`config.mk`:
```
export PLATFORM = asap7
export DESIGN_NAME = multi_clkdiv
export DESIGN_NICKNAME = d
export VERILOG_FILES = /design/src/rtl/multi_clkdiv.sv
export SDC_FILE = /design/constraint.sdc
export NUM_CORES = 1
export LEC_CHECK = 0
export BUFFER_PORTS_ARGS = -buffer_cell BUFx2_ASAP7_75t_R
export CORE_MARGIN = 2
export CORE_UTILIZATION = 60
export CORNER = WC
export CTS_CLUSTER_SIZE = 24
export DETAILED_ROUTE_END_ITERATION = 8
export PLACE_DENSITY = 0.8
export SYNTH_ARGS = -nofsm -noshare
export SYNTH_HDL_FRONTEND = slang
export SYNTH_SLANG_ARGS = --single-unit
```
`constraint.sdc`:
```
# times in ps, capacitances in fF
create_clock -name iCLK -period 1770 [get_ports iCLK]
set_clock_uncertainty 15 [all_clocks]
set_input_delay 0 -clock iCLK [delete_from_list [all_inputs] [get_ports iCLK]]
set_output_delay 0 -clock iCLK [all_outputs]
set_load 5 [all_outputs]
```
`src/rtl/multi_clkdiv.sv`:
```
// Purpose : N_CH independent programmable clock/tick dividers with glitch-free period reload.
// Latency : outputs are registered; a new divisor takes effect on the channel's next wrap edge.
// Backpressure: none; loads are always accepted (a reload before the apply overwrites the shadow).
//
// Ports:
//    iCLK   system clock, rising edge          RSTB   async active-low reset
//    iEN    global run enable                  iMODE  per-channel mode (0 square, 1 pulse)
//    iLOAD  divisor write strobe               iCH    channel index for iLOAD
//    iDIV   new period in iCLK cycles          oCLK   per-channel divided clock / pulse
//    oTICK  per-channel period-end strobe      oPEND  per-channel reload-pending flag
module multi_clkdiv #(
   parameter int CNT_W       = 16,
   parameter int CH_W        = 1,
   parameter int DEFAULT_DIV = 1500,
   localparam int N_CH       = 2 ** CH_W
) (
   input  logic              iCLK,
   input  logic              RSTB,
   input  logic              iEN,
   input  logic [N_CH-1:0]   iMODE,
   input  logic              iLOAD,
   input  logic [CH_W-1:0]   iCH,
   input  logic [CNT_W-1:0]  iDIV,
   output logic [N_CH-1:0]   oCLK,
   output logic [N_CH-1:0]   oTICK,
   output logic [N_CH-1:0]   oPEND
);

   logic [CNT_W-1:0] cnt_q [N_CH];
   logic [CNT_W-1:0] cnt_d [N_CH];
   logic [CNT_W-1:0] a_q   [N_CH];
   logic [CNT_W-1:0] a_d   [N_CH];
   logic [CNT_W-1:0] s_q   [N_CH];
   logic [CNT_W-1:0] s_d   [N_CH];
   logic [N_CH-1:0]  pend_q, pend_d;
   logic [N_CH-1:0]  clk_q,  clk_d;
   logic [N_CH-1:0]  tick_q, tick_d;

   logic [N_CH-1:0]  wrap;
   logic [CNT_W-1:0] div_clamped;
   logic             ld_ok;

   always_comb begin
      // Periods below 2 cannot produce a square wave, so they are raised to 2.
      div_clamped = (iDIV < CNT_W'(2)) ? CNT_W'(2) : iDIV;
      // Only matters when N_CH is not a power of two.
      ld_ok       = iLOAD && (int'(iCH) < N_CH);

      cnt_d  = cnt_q;
      a_d    = a_q;
      s_d    = s_q;
      pend_d = pend_q;
      clk_d  = '0;
      tick_d = '0;
      wrap   = '0;

      for (int c = 0; c < N_CH; c++) begin
         // With iEN low the counter is held at 0, so every edge is a wrap edge
         // and a pending divisor is applied right away.
         if (!iEN || (cnt_q[c] == a_q[c] - CNT_W'(1))) begin
            cnt_d[c] = '0;
         end else begin
            cnt_d[c] = cnt_q[c] + CNT_W'(1);
         end
         wrap[c]   = (cnt_d[c] == '0);

         tick_d[c] = iEN && wrap[c];
         // Square: low for floor(A/2) cycles, high for the rest (odd A favours high).
         clk_d[c]  = iEN && (iMODE[c] ? wrap[c] : (cnt_d[c] >= (a_q[c] >> 1)));

         // Apply the shadow only at a period boundary so A never changes mid-period.
         if (wrap[c] && pend_q[c]) begin
            a_d[c]    = s_q[c];
            pend_d[c] = 1'b0;
         end
         // A load on the same edge as an apply lands in the shadow after the
         // old shadow has been consumed, so it waits for the following wrap.
         if (ld_ok && (int'(iCH) == c)) begin
            s_d[c]    = div_clamped;
            pend_d[c] = 1'b1;
         end
      end
   end

   always_ff @(posedge iCLK or negedge RSTB) begin
      if (!RSTB) begin
         for (int c = 0; c < N_CH; c++) begin
            cnt_q[c] <= '0;
            a_q[c]   <= CNT_W'(DEFAULT_DIV);
            s_q[c]   <= CNT_W'(DEFAULT_DIV);
         end
         pend_q <= '0;
         clk_q  <= '0;
         tick_q <= '0;
      end else begin
         for (int c = 0; c < N_CH; c++) begin
            cnt_q[c] <= cnt_d[c];
            a_q[c]   <= a_d[c];
            s_q[c]   <= s_d[c];
         end
         pend_q <= pend_d;
         clk_q  <= clk_d;
         tick_q <= tick_d;
      end
   end

   assign oCLK  = clk_q;
   assign oTICK = tick_q;
   assign oPEND = pend_q;

endmodule

```
==> results.txt <==
Placer congestion estimate - 0.617
Sequential share of the synthesized area - 40.2%
H-tree levels - 3
Via Count - 7005
Leakage - 1070 nW
GRT overflow - 0
ANT nets after route - 0
Max Clock Freq - 1.09 GHz
P&R area growth vs syn - 15.6%
DRC - 0
Clock transition at path regs - 52 ps
DRT iter0 DRCs - 272
Final nets - 874
Fillers - 713
DR vias/cell - 7.39
Final WL - 2030 um
FF-to-FF End - a_q[17]
Synth unique cells - 39
FF-to-FF Start - a_q[18]
CP max FO - 29
Antenna cells - 0
Post-layout util - 71.2%
Final setup fails - 0
Routed len/inst - 2.14 um
Num CTS Buffers - 9
Max-cap violations - 0
RSZ-0062 raised after global routing - false
Total Power - 0.132 mW
Worst R2R Path Depth - 8
Worst-Skew Late Latency - 102 ps
Multi-input logic area - 51.2 um^2
Slowest stage delay, CP - 168 ps
Width of the chip - 16.7 um
Slowest cell on the critical path - NAND2x1
Commonest non-fill, non-tap cell in the layout - BUFx2
Post CTS Setup Buffer Count - 0
Peak VDD IR - 0.527 mV
Worst slew pin tran - 268 ps
Synthesized area per cell - 0.148 um^2
Setup ws final - 855 ps
Share of the synthesized area in the top cell type - 40.2%
Critical path launch point type - flop
Commonest non-fill, non-tap cells in the layout - BUFx2 (139), DFFASRHQNx1 (102), TIEHIx1 (102)
Clk sinks - 102
Rel. slew slack - 16.1%
Final Critical Period - 915 ps
Post-synth top area cell - DFFASRHQNx1
Register bit total from synthesis - 102
Required @ worst endpoint - 1829 ps
Synthesized instance count - 652
Pwr/cell area - 1180 nW/um^2
Pre-Repair DR Iteration Count - 4
Total Neg Setup Slack - 0 ps
Total die area - 278 um^2
Die Y - 16.7 um
Pin count of the biggest net entering global routing - 57
Port bufs - 28
Final period util - 51.7%
Synthesized area - 96.2 um^2
Vias in the first global route - 6255
Dominant delay contributor by cell family on the critical path - simple AND/OR/NAND/NOR gates
Fin. max-slew vios - 0
Synthesis Warnings - 1
Critical path buffers and inverters - 0
CTS root buffer - BUFx4
Post-Place Setup Slack - 871 ps
Reg area - 38.7 um^2
Total core area - 156 um^2
Final Hold Viols - 0
TritonCTS clock tree - built
Outcome - finished, final reports clean
First-pass GRT wire length - 3210 um
# IOs - 29
Post-DP HPWL - 1280 um
Critical path class - flop to flop
Clk buf depth - 2
CP endpoint kind - flop
Top cells by area, synth - DFFASRHQNx1 (40%), XOR2x2 (6.2%), AO21x1 (4.4%)
# rows - 46
Type of the tightest min-delay check - input port to async pin
Initial core utilization - 61.6%
Register-to-register setup slack - 855 ps
Share of cells above drive strength 1 - 38.7%
GRT Overall Usage - 8.69%
Crit-path cells - AND4x2 -> AND4x1 -> OR3x1 -> AO32x1 -> OA31x2 -> OAI21x1 -> NAND2x1 -> OA21x2
Crit path DAT - 974 ps
[worst register-to-register path: stages, from the launching register on]
cell and delay [ps]:
DFFASRHQNx1 139, AND4x2 114, AND4x1 76, OR3x1 29, AO32x1 43, OA31x2 111
OAI21x1 117, NAND2x1 170, OA21x2 75
[state kept, by name (all words and copies together) (netlist names)]
signal,cells
a_q,32
cnt_q,32
s_q,32
oCLK,2
oPEND,2
oTICK,2
[layout make-up]
cell class                      instances  share of cell area (%)
Clock buffer                            9                   0.826
Clock inverter                          7                    1.15
Inverter                               35                    1.38
Multi-Input combinational cell        459                    46.0
Sequential cell                       102                    34.8
Tap cell                               92                    2.41
Tie cell                              102                    4.01
Timing Repair Buffer                  142                    9.45
[through the flow]
stage | hold slack [ps] | instances | cell area, um^2
after floorplan | -57.8 | 753 | 101
after global placement | 26.2 | 819 | 101
after detailed placement | 26.5 | 819 | 101
after CTS | 0.455 | 947 | 111
after global routing | 7.40 | 948 | 111
final | 11.6 | 948 | 111
[metal layers]
metal	share of wire, %	global-route usage, %	wire length [um]	vias up
M7	0	0	0	-
M1	-	-	-	2566
M2	36	20.1	728	3845
M6	0	0	0	0
M5	2.1	1.72	43	0
M4	12	2.57	237	48
M3	50	17.7	1020	546
[cell usage after synthesis]
cell type	instances
OA21x2	14
MAJx2	5
AO211x2	1
NAND3x1	5
AND4x2	1
AND5x2	1
NOR3x1	5
BUFx2	41
AO221x1	5
AND4x1	11
XOR2x2	37
AOI211x1	4
INVx1	35
AO21x1	48
NAND2x1	26
AOI21x1	32
OAI21x1	16
BUFx3	3
DFFASRHQNx1	102
OA222x2	1
OR3x1	18
AND2x2	44
OR2x2	10
OAI22x1	2
AND3x1	40
OR5x1	7
AO32x1	11
OR4x1	12
XNOR2x2	25
AO22x1	1
OA22x2	3
AND5x1	3
OA221x2	2
BUFx6f	9
BUFx4f	2
OA31x2	4
TIEHIx1	1
OA211x2	25
NOR2x1	40
[cell families after synthesis]
kind of cell / count (synthesis) / share of synthesized area, %
AO/OA/AOI/OAI: 169 / 20.2
XOR/XNOR: 62 / 10.3
adder cells (fa/ha/maj): 5 / 0.682
buffers and inverters: 90 / 6.58
flip-flops: 102 / 40.2
other: 1 / 0.0455
AND/OR/NAND/NOR: 223 / 21.9
[report_power, final]
part / switching [mW] / leakage (nW) / internal (mW) / total (mW)
logic: 0.0172 / 808 / 0.0217 / 0.0398
clock network: 0.0214 / 31.4 / 0.0101 / 0.0315
registers: 0.0114 / 232 / 0.0487 / 0.0604
total: 0.0501 / 1070 / 0.0806 / 0.132
[what timing repair did]
action	in CTS	in global routing
hold endpoints to repair	107	1
hold buffers	112	1
endpoints found under the setup margin	0	0
[worst max path at each step]
| stage | from | to | slack, ps | cells past startpoint |
|---|---|---|---|---|
| after floorplan | a_q[4] | oCLK[1] | 1030 | 13 |
| after global placement | a_q[18] | a_q[17] | 886 | 8 |
| after detailed placement | a_q[18] | a_q[17] | 871 | 8 |
| after CTS | a_q[18] | a_q[17] | 864 | 8 |
| after global routing | a_q[18] | a_q[17] | 822 | 8 |
| final | a_q[18] | a_q[17] | 855 | 8 |
Power figures use the tool's default switching activity.
